==> src/rtl/hazard_ctrl_mc_pkg.sv <==
// Shared constants for the diag-v2 hazard controller: bus widths, opcodes,
// FSM encodings, forwarding selects and the register-use decode.
package hazard_ctrl_mc_pkg;

   localparam int OpBusBits      = 7;
   localparam int RsltSrcBusBits = 2;
   localparam int ForwardBusBits = 2;
   localparam int RegZero        = 0;

   localparam logic [RsltSrcBusBits-1:0] RsltSrcLOAD = 2'b01;

   localparam logic [OpBusBits-1:0] OpLUI    = 7'b0110111;
   localparam logic [OpBusBits-1:0] OpAUIPC  = 7'b0010111;
   localparam logic [OpBusBits-1:0] OpJAL    = 7'b1101111;
   localparam logic [OpBusBits-1:0] OpOP     = 7'b0110011;
   localparam logic [OpBusBits-1:0] OpOP_32  = 7'b0111011;
   localparam logic [OpBusBits-1:0] OpSTORE  = 7'b0100011;
   localparam logic [OpBusBits-1:0] OpBRANCH = 7'b1100011;
   localparam logic [OpBusBits-1:0] OpLOAD   = 7'b0000011;
   localparam logic [OpBusBits-1:0] OpOP_IMM = 7'b0010011;

   localparam logic [1:0] HzRUN   = 2'b00;
   localparam logic [1:0] HzLOADW = 2'b01;
   localparam logic [1:0] HzMDUW  = 2'b10;

   localparam logic [ForwardBusBits-1:0] ForwardM    = 2'b10;
   localparam logic [ForwardBusBits-1:0] ForwardW    = 2'b01;
   localparam logic [ForwardBusBits-1:0] ForwardNone = 2'b00;

   function automatic logic uses_rs1(input logic [OpBusBits-1:0] op);
      return !(op == OpLUI || op == OpAUIPC || op == OpJAL);
   endfunction

   function automatic logic uses_rs2(input logic [OpBusBits-1:0] op);
      return (op == OpOP || op == OpOP_32 || op == OpSTORE || op == OpBRANCH);
   endfunction

endpackage

==> src/rtl/hazard_ctrl_mc_fwd_select.sv <==
// Per-operand forwarding select for the E stage: the younger M result wins
// over W, and x0 or a non-writing stage never forwards.
module fwd_select
   import hazard_ctrl_mc_pkg::*;
#(
   parameter int REG_ADDR_BITS = 5
) (
   input  logic [REG_ADDR_BITS-1:0]  src,
   input  logic [REG_ADDR_BITS-1:0]  write_reg_m,
   input  logic [REG_ADDR_BITS-1:0]  write_reg_w,
   input  logic                      reg_write_m,
   input  logic                      reg_write_w,
   output logic [ForwardBusBits-1:0] sel
);

   logic src_live;

   assign src_live = (src != REG_ADDR_BITS'(RegZero));

   always_comb begin
      sel = ForwardNone;
      if (src_live && reg_write_m && src == write_reg_m) begin
         sel = ForwardM;
      end else if (src_live && reg_write_w && src == write_reg_w) begin
         sel = ForwardW;
      end
   end

endmodule

==> src/rtl/hazard_ctrl_mc.sv <==
// Pipeline hazard controller for the 5-stage diag-v2 core: load-use with a
// configurable penalty, MDU hold handshake, memory wait states and forwarding.
module hazard_ctrl_mc
   import hazard_ctrl_mc_pkg::*;
#(
   parameter int REG_ADDR_BITS   = 5,
   parameter int LOAD_USE_CYCLES = 1,
   parameter int CNT_BITS        = 2
) (
   input  logic                      clk,
   input  logic                      reset,
   input  logic [OpBusBits-1:0]      opD,
   input  logic [REG_ADDR_BITS-1:0]  readRegister1D,
   input  logic [REG_ADDR_BITS-1:0]  readRegister2D,
   input  logic [REG_ADDR_BITS-1:0]  readRegister1E,
   input  logic [REG_ADDR_BITS-1:0]  readRegister2E,
   input  logic [REG_ADDR_BITS-1:0]  writeRegE,
   input  logic [REG_ADDR_BITS-1:0]  writeRegM,
   input  logic [REG_ADDR_BITS-1:0]  writeRegW,
   input  logic [RsltSrcBusBits-1:0] resultSrcE,
   input  logic                      regWriteM,
   input  logic                      regWriteW,
   input  logic                      branchE,
   input  logic                      mduValidE,
   input  logic                      mduDone,
   input  logic                      memAccessM,
   input  logic                      memReadyM,
   output logic                      stallF,
   output logic                      stallD,
   output logic                      stallE,
   output logic                      stallM,
   output logic                      flushD,
   output logic                      flushE,
   output logic                      flushM,
   output logic                      flushW,
   output logic [ForwardBusBits-1:0] forwardAE,
   output logic [ForwardBusBits-1:0] forwardBE,
   output logic                      mduStart
);

   logic [1:0]          state;
   logic [1:0]          next_state;
   logic [CNT_BITS-1:0] cnt;
   logic [CNT_BITS-1:0] cnt_next;
   logic                mem_wait;
   logic                load_use;
   logic                hit_rs1;
   logic                hit_rs2;
   logic                dest_live;

   assign mem_wait  = memAccessM & ~memReadyM;
   assign dest_live = (writeRegE != REG_ADDR_BITS'(RegZero));
   assign hit_rs1   = uses_rs1(opD) && (readRegister1D == writeRegE);
   assign hit_rs2   = uses_rs2(opD) && (readRegister2D == writeRegE);
   assign load_use  = (resultSrcE == RsltSrcLOAD) && dest_live && (hit_rs1 || hit_rs2);

   fwd_select #(.REG_ADDR_BITS(REG_ADDR_BITS)) u_fwd_a (
      .src         (readRegister1E),
      .write_reg_m (writeRegM),
      .write_reg_w (writeRegW),
      .reg_write_m (regWriteM),
      .reg_write_w (regWriteW),
      .sel         (forwardAE)
   );

   fwd_select #(.REG_ADDR_BITS(REG_ADDR_BITS)) u_fwd_b (
      .src         (readRegister2E),
      .write_reg_m (writeRegM),
      .write_reg_w (writeRegW),
      .reg_write_m (regWriteM),
      .reg_write_w (regWriteW),
      .sel         (forwardBE)
   );

   // A memory wait freezes the FSM, but a finishing MDU must still be seen
   // or its single-cycle done pulse would be lost.
   always_comb begin
      stallF     = 1'b0;
      stallD     = 1'b0;
      stallE     = 1'b0;
      stallM     = 1'b0;
      flushD     = 1'b0;
      flushE     = 1'b0;
      flushM     = 1'b0;
      flushW     = 1'b0;
      mduStart   = 1'b0;
      next_state = state;
      cnt_next   = cnt;
      if (reset) begin
         flushD = 1'b1;
         flushE = 1'b1;
         flushM = 1'b1;
         flushW = 1'b1;
      end else if (mem_wait) begin
         stallF = 1'b1;
         stallD = 1'b1;
         stallE = 1'b1;
         stallM = 1'b1;
         flushW = 1'b1;
         if (state == HzMDUW && mduDone) begin
            next_state = HzRUN;
         end
      end else begin
         case (state)
            HzMDUW: begin
               if (mduDone) begin
                  next_state = HzRUN;
               end else begin
                  stallF = 1'b1;
                  stallD = 1'b1;
                  stallE = 1'b1;
                  flushM = 1'b1;
               end
            end
            HzLOADW: begin
               stallF   = 1'b1;
               stallD   = 1'b1;
               flushE   = 1'b1;
               cnt_next = cnt - CNT_BITS'(1);
               if (cnt <= CNT_BITS'(1)) begin
                  next_state = HzRUN;
               end
            end
            default: begin
               if (branchE) begin
                  flushD = 1'b1;
                  flushE = 1'b1;
               end else if (mduValidE) begin
                  mduStart   = 1'b1;
                  stallF     = 1'b1;
                  stallD     = 1'b1;
                  stallE     = 1'b1;
                  flushM     = 1'b1;
                  next_state = HzMDUW;
               end else if (load_use) begin
                  stallF = 1'b1;
                  stallD = 1'b1;
                  flushE = 1'b1;
                  if (LOAD_USE_CYCLES > 1) begin
                     next_state = HzLOADW;
                     cnt_next   = CNT_BITS'(LOAD_USE_CYCLES - 1);
                  end
               end
            end
         endcase
      end
   end

   always_ff @(posedge clk) begin
      if (reset) begin
         state <= HzRUN;
         cnt   <= '0;
      end else begin
         state <= next_state;
         cnt   <= cnt_next;
      end
   end

endmodule
==> config.mk <==
export PLATFORM = asap7
export DESIGN_NAME = hazard_ctrl_mc
export DESIGN_NICKNAME = d
export VERILOG_FILES = /design/src/rtl/hazard_ctrl_mc_pkg.sv /design/src/rtl/hazard_ctrl_mc_fwd_select.sv /design/src/rtl/hazard_ctrl_mc.sv
export SDC_FILE = /design/constraint.sdc
export NUM_CORES = 1
export LEC_CHECK = 0
export ABC_CLOCK_PERIOD_IN_PS = 215
export BUFFER_PORTS_ARGS = -buffer_cell BUFx2_ASAP7_75t_R
export CAP_MARGIN = 0
export CORE_MARGIN = 1
export CORE_UTILIZATION = 41
export CORNER = BC
export CTS_CLUSTER_DIAMETER = 20
export DETAILED_ROUTE_END_ITERATION = 6
export PLACE_DENSITY = 0.81
export SETUP_SLACK_MARGIN = 2.0
export SKIP_LAST_GASP = 1
export SYNTH_ARGS = -nofsm -noshare
export SYNTH_HDL_FRONTEND = slang
export SYNTH_SLANG_ARGS = --single-unit
==> constraint.sdc <==
# times in ps, capacitances in fF
create_clock -name clk -period 215 [get_ports clk]
set_input_delay 43 -clock clk [delete_from_list [all_inputs] [get_ports clk]]
set_output_delay 43 -clock clk [all_outputs]
set_load 3 [all_outputs]
==> results of run 1 <==
-- worst min path at each step --
stage              from        to  cells after the start
2_1_floorplan   mduDone  state[1]                      2
4_1_cts        state[1]  state[1]                      3
5_1_grt        state[1]  state[1]                      3
3_5_place_dp   state[1]  state[1]                      3
3_3_place_gp   state[1]  state[1]                      3
6_report       state[1]  state[1]                      3
-- timing repair --
action	in CTS	in global routing
gates resized for setup	16	2
pin swaps	9	3
setup buffers	0	0
setup endpoints to repair	3	3
-- cells by family after synthesis --
family | count (synthesis) | synth area share, %
simple gates | 36 | 34.34
xor+xnor | 30 | 45.28
flops | 1 | 2.736
buf+inv | 12 | 5.198
compound gates | 12 | 12.45
-- per-stage QoR --
stage | total power, mW | hold slack (ps) | TNS, ps | setup slack (ps) | utilization (%)
after floorplan | 0.06913 | 54.02 | 0 | 9.595 | -
after global placement | 0.1083 | 64.10 | -18.75 | -8.927 | 68.16
after detailed placement | 0.1098 | 62.93 | -21.99 | -10.26 | 68.16
after CTS | 0.1137 | 64.41 | 0 | 0.5967 | 70.19
after global routing | 0.1178 | 67.38 | -2.934 | -2.934 | 70.31
final | 0.1142 | 65.53 | -0.1175 | -0.1175 | 70.31
-- cells in the mapped netlist --
library cell | number | area (um2)
NOR3x1_ASAP7_75t_R | 1 | 0.1604
OA21x2_ASAP7_75t_R | 3 | 0.3062
DFFHQNx1_ASAP7_75t_R | 1 | 0.2916
NAND3x1_ASAP7_75t_R | 1 | 0.1604
AND4x1_ASAP7_75t_R | 7 | 0.7144
NAND2x1_ASAP7_75t_R | 3 | 0.2624
OR3x1_ASAP7_75t_R | 4 | 0.3499
OAI21x1_ASAP7_75t_R | 1 | 0.1166
OA33x2_ASAP7_75t_R | 1 | 0.1458
INVx1_ASAP7_75t_R | 11 | 0.4811
AND2x2_ASAP7_75t_R | 4 | 0.3499
AND5x1_ASAP7_75t_R | 2 | 0.2333
NAND2x2_ASAP7_75t_R | 1 | 0.1458
XOR2x2_ASAP7_75t_R | 7 | 1.123
AND3x1_ASAP7_75t_R | 4 | 0.3499
NOR2x1_ASAP7_75t_R | 1 | 0.08748
AO31x2_ASAP7_75t_R | 1 | 0.2333
OR5x1_ASAP7_75t_R | 4 | 0.4666
AO21x1_ASAP7_75t_R | 6 | 0.5249
OR4x1_ASAP7_75t_R | 2 | 0.2041
XOR2x1_ASAP7_75t_R | 1 | 0.1750
OR2x2_ASAP7_75t_R | 2 | 0.1750
BUFx2_ASAP7_75t_R | 1 | 0.07290
XNOR2x2_ASAP7_75t_R | 22 | 3.528
-- layout make-up --
| cell class | count | area (um2) |
|---|---|---|
| Tap cell | 36 | 1.050 |
| Sequential cell | 1 | 0.2916 |
| Fill cell | 144 | 7.246 |
| Multi-Input combinational cell | 78 | 9.812 |
| Inverter | 11 | 0.4811 |
| Timing Repair Buffer | 68 | 5.526 |
-- report_power, final --
part	leakage, nW	internal [mW]	switching [mW]
combinational	12.2	0.0670	0.0392
clock	0	0	0
sequential	0.163	0.00774	0.000256
-- per-layer routing --
layer | global-route usage [%] | share of wire (%) | routed length [um]
M2 | 14.57 | 33 | 104
M3 | 16.15 | 48 | 153
M4 | 1.586 | 9.4 | 30
M5 | 3.669 | 10 | 32
M6 | 0 | 0 | 0
M7 | 0 | 0 | 0
-- critical path: stages --
cell and delay [ps]:
BUFx2_ASAP7_75t_R 11, XOR2x2_ASAP7_75t_R 18, OR3x1_ASAP7_75t_R 23, OR4x1_ASAP7_75t_R 24
OA33x2_ASAP7_75t_R 29, NAND2x2_ASAP7_75t_R 9, BUFx6f_ASAP7_75t_R 13
==> results.yml, run 1 <==
logic_synthesis:
  syn-num-nets: 144
  syn_avg_cell_area_um2: 0.1171
  ys_warn_count: 1
  synth.yosys.seq_area_share_pct: 2.736
  count_of_cell_types_in_the_netlist: 24
  yosys_register_bits: 1
  syn-instance-count: 91
  netlist_area_um2: 10.66
sta:
  grt_setup_unrepaired: "yes"
  timing.final.crit_share_pct: 100.1
  setup_violations_final: 1
  final.setup_skew_ps: 0
  report.final.hold_viol_count: 0
  report.final.slew_viol_count: 0
  max_slew_margin_pct: 90.92
  worst_slack_ps: -0.1175
  tightest_slew_ps: 29.05
  highest_clock_rate_mhz: 4649
  finalCriticalPeriod_ps: 215.1
power:
  power_density_nw_per_um2: 6657
  power_leakage_nw: 12.39
  worst_ir_drop_vdd_mv: 2.787
worst_setup_path:
  timing.critical_path.from_type: "primary input"
  ff2ff_setup_slack_ps: 98
  worstSetupEndpointType: "primary output"
  cp_data_required_time_ps: 172
  worstSetupStartpoint: "readRegister1D[2]"
  timing.critical_path.fanout_max: 2
  ff2ff_path_depth: 4
  worst_r2r_startpoint: "state[1]"
  worst_r2r_endpoint: "state[1]"
  crit_end: "flushE"
  setup.worst_path.class: "in -> out"
  critical_path_arrival_ps: 172
clock_tree:
  hold_buffers: 0
  clk-insertion-delay-late_ps: 0.1
  path_clk_slew_ps: 0.3
finish:
  most_frequent_cells_in_the_layout: "BUFx2_ASAP7_75t_R (57), XNOR2x2_ASAP7_75t_R (22), INVx1_ASAP7_75t_R (11)"
  layout.cells.non_filler: 194
  post_route_cells_drive_above_1_share_pct: 68.99
  registers.top_by_ff_count: "state"
  syn2layout_area_growth_pct: 61.01
  antenna_cells_inserted: 0
  largest_register_ff_count: 1
  design_area_um2: 17.16
  fin_nets: 213
  largestRegisters: "state: 1 flops"
  most_common_library_cell_in_the_layout_ignoring_fill_and_taps: "BUFx2_ASAP7_75t_R"
grt:
  grt_start_max_net_pins: 7
  gr-usage-all-layers_pct: 7.439
  congestion_overflow_gr: 0
  first_global_vias: 1170
  grt_pass1_wl_um: 490
routing:
  totalWireLength_um: 320
  via_per_inst: 6.010
  wl_per_cell_um: 1.649
  firstDrtPassIters: 1
  routed-via-count: 1166
  drt_first_iter_violations: 0
  remaining_drc_errors: 0
  ant_nets: 0
placed_design:
  placed_cells_incl_taps: 194
  placed_area_um2: 16.64
  dp.final_hpwl_um: 293.5
  port_buffers: 65
  place.gp.congestion: 0.4953
min_path:
  hold_class: "reg -> reg"
floorplan:
  die-area_um2: 50.38
  placeableCoreArea_um2: 24.41
  rows: 18
  vertical_die_dimension_um: 7.098
  floorplan.initialDensity_pct: 43.67
  die_w_um: 7.098
  top_level_ports: 66
status:
  outcome: "finished, violations left"
  failed_checks: "negative setup slack"
flow_run:
  cap_viol_max_count: 0
(Power assumes the default switching activity.)
==> inputs of run 2 (changes only) <==
- CORE_UTILIZATION: 41 -> 35
- PLACE_DENSITY: 0.81 -> 0.71
==> results.yml, run 2 (synthesis gave the netlist of run 1 again) <==
floorplan:
  placeableCoreArea_um2: 29.45
  die-area_um2: 56.52
  floorplan.initialDensity_pct: 36.19
  rows: 20
  top_level_ports: 66
  die_w_um: 7.518
  vertical_die_dimension_um: 7.518
power:
  p_int_mw: 0.07421
  power.clock.fraction_pct: 0
  comb_power_share_pct: 92.9
  net_switching_fraction_of_the_power_pct: 34.13
  p_sw_mw: 0.03845
  worst_ir_drop_vdd_mv: 3.713
  power_leakage_nw: 12.32
  power_density_nw_per_um2: 6555
  share_seq_of_total_power_pct: 7.1
worst_setup_path:
  worst_r2r_startpoint: "state[1]"
  critPathBufInv: 2
  cp_data_required_time_ps: 172
  ff2ff_setup_slack_ps: 99
  worst_r2r_endpoint: "state[1]"
  slowest_stage: "OA33x2_ASAP7_75t_R"
  ff2ff_path_depth: 4
  timing.critical_path.max_delay_family: "simple AND/OR/NAND/NOR gates"
  critical_path_arrival_ps: 171
  worstSetupEndpointType: "primary output"
  timing.critical_path.from_type: "primary input"
  timing.critical_path.fanout_max: 2
  setup.worst_path.class: "in -> out"
  critPathMaxStageDelay_ps: 29
  path_cells: "BUFx2 -> XOR2x2 -> OR3x1 -> OR4x1 -> OA33x2 -> NAND2x2 -> BUFx6f"
placed_design:
  port_buffers: 65
  placed_cells_incl_taps: 197
  placed_area_um2: 16.66
  place.gp.congestion: 0.4849
  dp.final_hpwl_um: 269.2
finish:
  fin_nets: 212
  syn2layout_area_growth_pct: 61.29
  antenna_cells_inserted: 0
  most_frequent_cells_in_the_layout: "BUFx2_ASAP7_75t_R (57), XNOR2x2_ASAP7_75t_R (22), INVx1_ASAP7_75t_R (11)"
  largestRegisters: "state: 1 flops"
  post-route-util_pct: 58.37
  most_common_library_cell_in_the_layout_ignoring_fill_and_taps: "BUFx2_ASAP7_75t_R"
  registers.top_by_ff_count: "state"
  design_area_um2: 17.19
  largest_register_ff_count: 1
  layout.cells.non_filler: 197
  post_route_cells_drive_above_1_share_pct: 68.79
clock_tree:
  clk-insertion-delay-late_ps: 0.09
  path_clk_slew_ps: 0.3
min_path:
  worst_hold_path.endpoint: "state[1]"
  holdPathStages: 3
  hold_class: "reg -> reg"
  worst_hold_startpoint: "state[1]"
sta:
  report.final.slew_viol_count: 0
  grt_setup_unrepaired: "yes"
  final.setup_skew_ps: 0
  tightest_slew_ps: 28.33
  finalCriticalPeriod_ps: 213.9
  report.final.hold_viol_count: 0
  timing.final.crit_share_pct: 99.50
  finalHoldWorstSlack_ps: 64.57
  fin_tns_setup_ps: 0
  max_slew_margin_pct: 91.15
  setup_violations_final: 0
  highest_clock_rate_mhz: 4674
status:
  outcome: "completed"
grt:
  grt_util_m4_pct: 1.725
  first_global_vias: 1223
  grt_util_m3_pct: 11.86
  gr-usage-all-layers_pct: 5.952
  grt_pass1_wl_um: 459
  grt.busiest_layer: "M3"
  grt.m2_usage_pct: 10.23
  grt_start_max_net_pins: 7
  congestion_overflow_gr: 0
routing:
  via_per_inst: 5.538
  routed-via-count: 1091
  wl_per_cell_um: 1.431
  firstDrtPassIters: 3
  drt_first_iter_violations: 4
  ant_nets: 0
  remaining_drc_errors: 0
  totalWireLength_um: 282
flow_run:
  cap_viol_max_count: 0
## run 2: repair_timing
item                                    CTS  global route
setup buffers                             0             0
endpoints found under the setup margin    3             3
resized for setup                        17             1
hold buffers                              0             0
pin swaps                                 9             3
## run 2: cell type report
| type | instances | area (um2) |
|---|---|---|
| fill | 168 | 12.26 |
| inverter | 11 | 0.4811 |
| multi-input combinational | 78 | 9.812 |
| sequential | 1 | 0.2916 |
| tap | 40 | 1.166 |
| timing repair buffer | 67 | 5.438 |
## run 2: worst max-delay path by stage
stage / from / to / slack [ps] / cells after the start
floorplan: writeRegE[2] / stallF / 10 / 6
global placement: writeRegE[2] / flushE / -9 / 7
detailed placement: writeRegE[2] / flushE / -10 / 7
CTS: writeRegE[2] / flushE / 0.9 / 7
global route: readRegister1D[2] / flushE / -3 / 7
finish: readRegister1D[2] / flushE / 1 / 7
## run 2: through the flow
| stage | total power, mW | setup slack [ps] |
|---|---|---|
| after floorplan | 0.06913 | 9.595 |
| after global placement | 0.1078 | -8.942 |
| after detailed placement | 0.1088 | -9.926 |
| after CTS | 0.1128 | 0.8652 |
| after global routing | 0.1166 | -2.864 |
| final | 0.1127 | 1.072 |
## run 2: power by group through the flow
stage | sequential, mW | combinational, mW | clock, mW
global placement | 0.00798 | 0.0998 | 0
detailed placement | 0.00796 | 0.101 | 0
floorplan | 0.00825 | 0.0609 | 0
finish | 0.00797 | 0.105 | 0
global route | 0.00802 | 0.109 | 0
CTS | 0.00799 | 0.105 | 0
## run 2: per-layer routing
| layer | vias to the layer above | wire [um] |
|---|---|---|
| M1 | 453 | - |
| M2 | 509 | 83 |
| M3 | 84 | 124 |
| M4 | 45 | 25 |
| M5 | 0 | 49 |
| M6 | 0 | 0 |
| M7 | - | 0 |
## run 2: worst min-delay path: stages, from the launching register on
cell and delay [ps]:
DFFHQNx1_ASAP7_75t_R 35, BUFx3_ASAP7_75t_R 16, NOR2x1_ASAP7_75t_R 7, AO21x1_ASAP7_75t_R 15
==> inputs of run 3 (changes only) <==
- ABC_AREA: unset -> 1
- PLACE_DENSITY: 0.71 -> 0.68
==> results.yml, run 3 <==
logic_synthesis:
  post_synth_top_cells: "NOR2x1_ASAP7_75t_R (26), XOR2x2_ASAP7_75t_R (26), INVx1_ASAP7_75t_R (17)"
  syn-num-nets: 167
  dominantRegCellSynth: "DFFHQNx1_ASAP7_75t_R"
  yosys_register_bits: 1
  count_of_cell_types_in_the_netlist: 20
  synth_area_leader_cell: "XOR2x2_ASAP7_75t_R"
  syn_avg_cell_area_um2: 0.1085
  syn-instance-count: 114
  ys_top_cells_by_area: "XOR2x2_ASAP7_75t_R (34%), NOR2x1_ASAP7_75t_R (18%), INVx1_ASAP7_75t_R (6.0%)"
  synth.yosys.seq_area_share_pct: 2.358
  postSynth.asyncResetShare_pct: 0
  ys_warn_count: 1
  netlist_area_um2: 12.36
  synth_top_cell_area_share_pct: 33.73
finish:
  largest_register_ff_count: 1
  most_frequent_cells_in_the_layout: "BUFx2_ASAP7_75t_R (65), XOR2x2_ASAP7_75t_R (26), NOR2x1_ASAP7_75t_R (26)"
  largestRegisters: "state: 1 flops"
  syn2layout_area_growth_pct: 47.64
  fill_cells: 204
  registers.top_by_ff_count: "state"
  layout.area.seq_um2: 0.2916
  antenna_cells_inserted: 0
  most_common_library_cell_in_the_layout_ignoring_fill_and_taps: "BUFx2_ASAP7_75t_R"
  post_route_cells_drive_above_1_share_pct: 57.30
  fin_nets: 233
  multi_input_comb_area_um2: 11.20
sta:
  grt_setup_unrepaired: "no"
  final.setup_skew_ps: 0
  tightest_slew_ps: 32.63
  report.final.hold_viol_count: 0
  highest_clock_rate_mhz: 5073
  max_slew_margin_pct: 89.80
  finalCriticalPeriod_ps: 197.1
  timing.final.crit_share_pct: 91.68
  setup_violations_final: 0
  report.final.slew_viol_count: 0
  finalHoldWorstSlack_ps: 55.03
  worst_slack_ps: 17.89
  fin_tns_setup_ps: 0
worst_setup_path:
  critical_path_arrival_ps: 154
  ff2ff_path_depth: 4
  cp_data_required_time_ps: 172
  timing.critical_path.from_type: "primary input"
  setup.worst_path.class: "in -> out"
  ff2ff_setup_slack_ps: 92
  worst_r2r_endpoint: "state[1]"
  worst_r2r_startpoint: "state[1]"
  worstSetupEndpointType: "primary output"
  timing.critical_path.fanout_max: 3
grt:
  congestion_overflow_gr: 0
  first_global_vias: 1266
  grt_start_max_net_pins: 6
  grt_pass1_wl_um: 475
  gr-usage-all-layers_pct: 5.642
floorplan:
  die-area_um2: 63.09
  placeableCoreArea_um2: 33.37
  floorplan.initialDensity_pct: 37.05
  vertical_die_dimension_um: 7.943
  top_level_ports: 66
  rows: 21
  die_w_um: 7.943
min_path:
  hold_class: "reg -> reg"
  worst_hold_path.endpoint: "state[1]"
  holdPathStages: 2
  worst_hold_startpoint: "state[1]"
routing:
  drt_first_iter_violations: 4
  via_per_inst: 5.050
  routed-via-count: 1111
  totalWireLength_um: 280
  ant_nets: 0
  wl_per_cell_um: 1.273
  remaining_drc_errors: 0
  firstDrtPassIters: 2
clock_tree:
  clk-insertion-delay-late_ps: 0.06
  path_clk_slew_ps: 0.2
  hold_buffers: 0
  post-cts-setup-buffer-count: 0
  ctsResizeCount: 0
power:
  p_sw_mw: 0.04812
  net_switching_fraction_of_the_power_pct: 40.77
  share_seq_of_total_power_pct: 7.0
  power.clock.fraction_pct: 0
  comb_power_share_pct: 93.0
  p_total_mw: 0.1180
  power_density_nw_per_um2: 6466
  worst_ir_drop_vdd_mv: 3.362
  p_int_mw: 0.06990
  power_leakage_nw: 12.12
status:
  outcome: "completed"
placed_design:
  port_buffers: 65
  dp.final_hpwl_um: 280.4
  place.gp.congestion: 0.4901
  dpl_worst_slack_ps: 17.64
flow_run:
  cap_viol_max_count: 0
run 3: cell types whose count changed in the layout (fill, tap and decap cells not counted), sizes merged, moves of 4 or more:
| cell | change |
|---|---|
| INV | +7 |
| OR5 | -4 |
| XOR2 | +19 |
| OAI21 | +5 |
| NOR2 | +28 |
| XNOR2 | -19 |
| AND4 | -7 |
run 3: worst max-delay path by stage:
stage                      start      to  slack, ps
finish              writeRegE[4]  stallF         18
global route        writeRegE[2]  stallF         14
CTS                 writeRegE[4]  stallF         18
detailed placement  writeRegE[4]  stallF         18
global placement    writeRegE[4]  stallD         19
floorplan                 opD[3]  stallF         29
run 3: per-stage QoR:
stage | utilization [%] | instance area [um2] | instances
floorplan | - | 12.36 | 114
global placement | 54.70 | 18.25 | 220
detailed placement | 54.70 | 18.25 | 220
CTS | 54.70 | 18.25 | 220
global route | 54.70 | 18.25 | 220
finish | 54.70 | 18.25 | 220
run 3: layout make-up:
class	instances	share of cell area (%)
Inverter	18	4.393
Multi-Input combinational cell	94	61.34
Sequential cell	1	1.597
Tap cell	42	6.709
Timing Repair Buffer	65	25.96
run 3: power groups by stage:
stage	Clock [mW]	Combinational, mW	Sequential, mW
2_1_floorplan	0	0.0707	0.00824
3_3_place_gp	0	0.110	0.00831
3_5_place_dp	0	0.111	0.00827
4_1_cts	0	0.111	0.00830
6_report	0	0.110	0.00830
5_1_grt	0	0.115	0.00832
run 3: critical path: stages:
cell and delay, ps:
BUFx2_ASAP7_75t_R 14, XOR2x2_ASAP7_75t_R 25, NOR2x1_ASAP7_75t_R 7, NAND2x1_ASAP7_75t_R 11, NOR2x1_ASAP7_75t_R 10, OAI21x1_ASAP7_75t_R 14
OAI21x1_ASAP7_75t_R 10, BUFx2_ASAP7_75t_R 19
run 3: per-layer routing:
metal	wire length [um]	track usage (%)	vias to the layer above
M7	0	0	-
M6	0	0	0
M5	40	3.000	0
M4	29	1.791	40
M3	118	11.45	78
M2	93	11.27	514
M1	-	-	479
run 3: cell families (layout without fill, tap and decap cells):
| kind of cell | after synthesis | count (layout) | synth area share, % |
|---|---|---|---|
| and+or+nand+nor | 51 | 51 | 40.33 |
| xor gates and xnor gates | 30 | 30 | 39.03 |
| buffers and inverters | 19 | 83 | 7.075 |
| AOI/OAI and AO/OA | 13 | 13 | 11.20 |
| DFF | 1 | 1 | 2.358 |
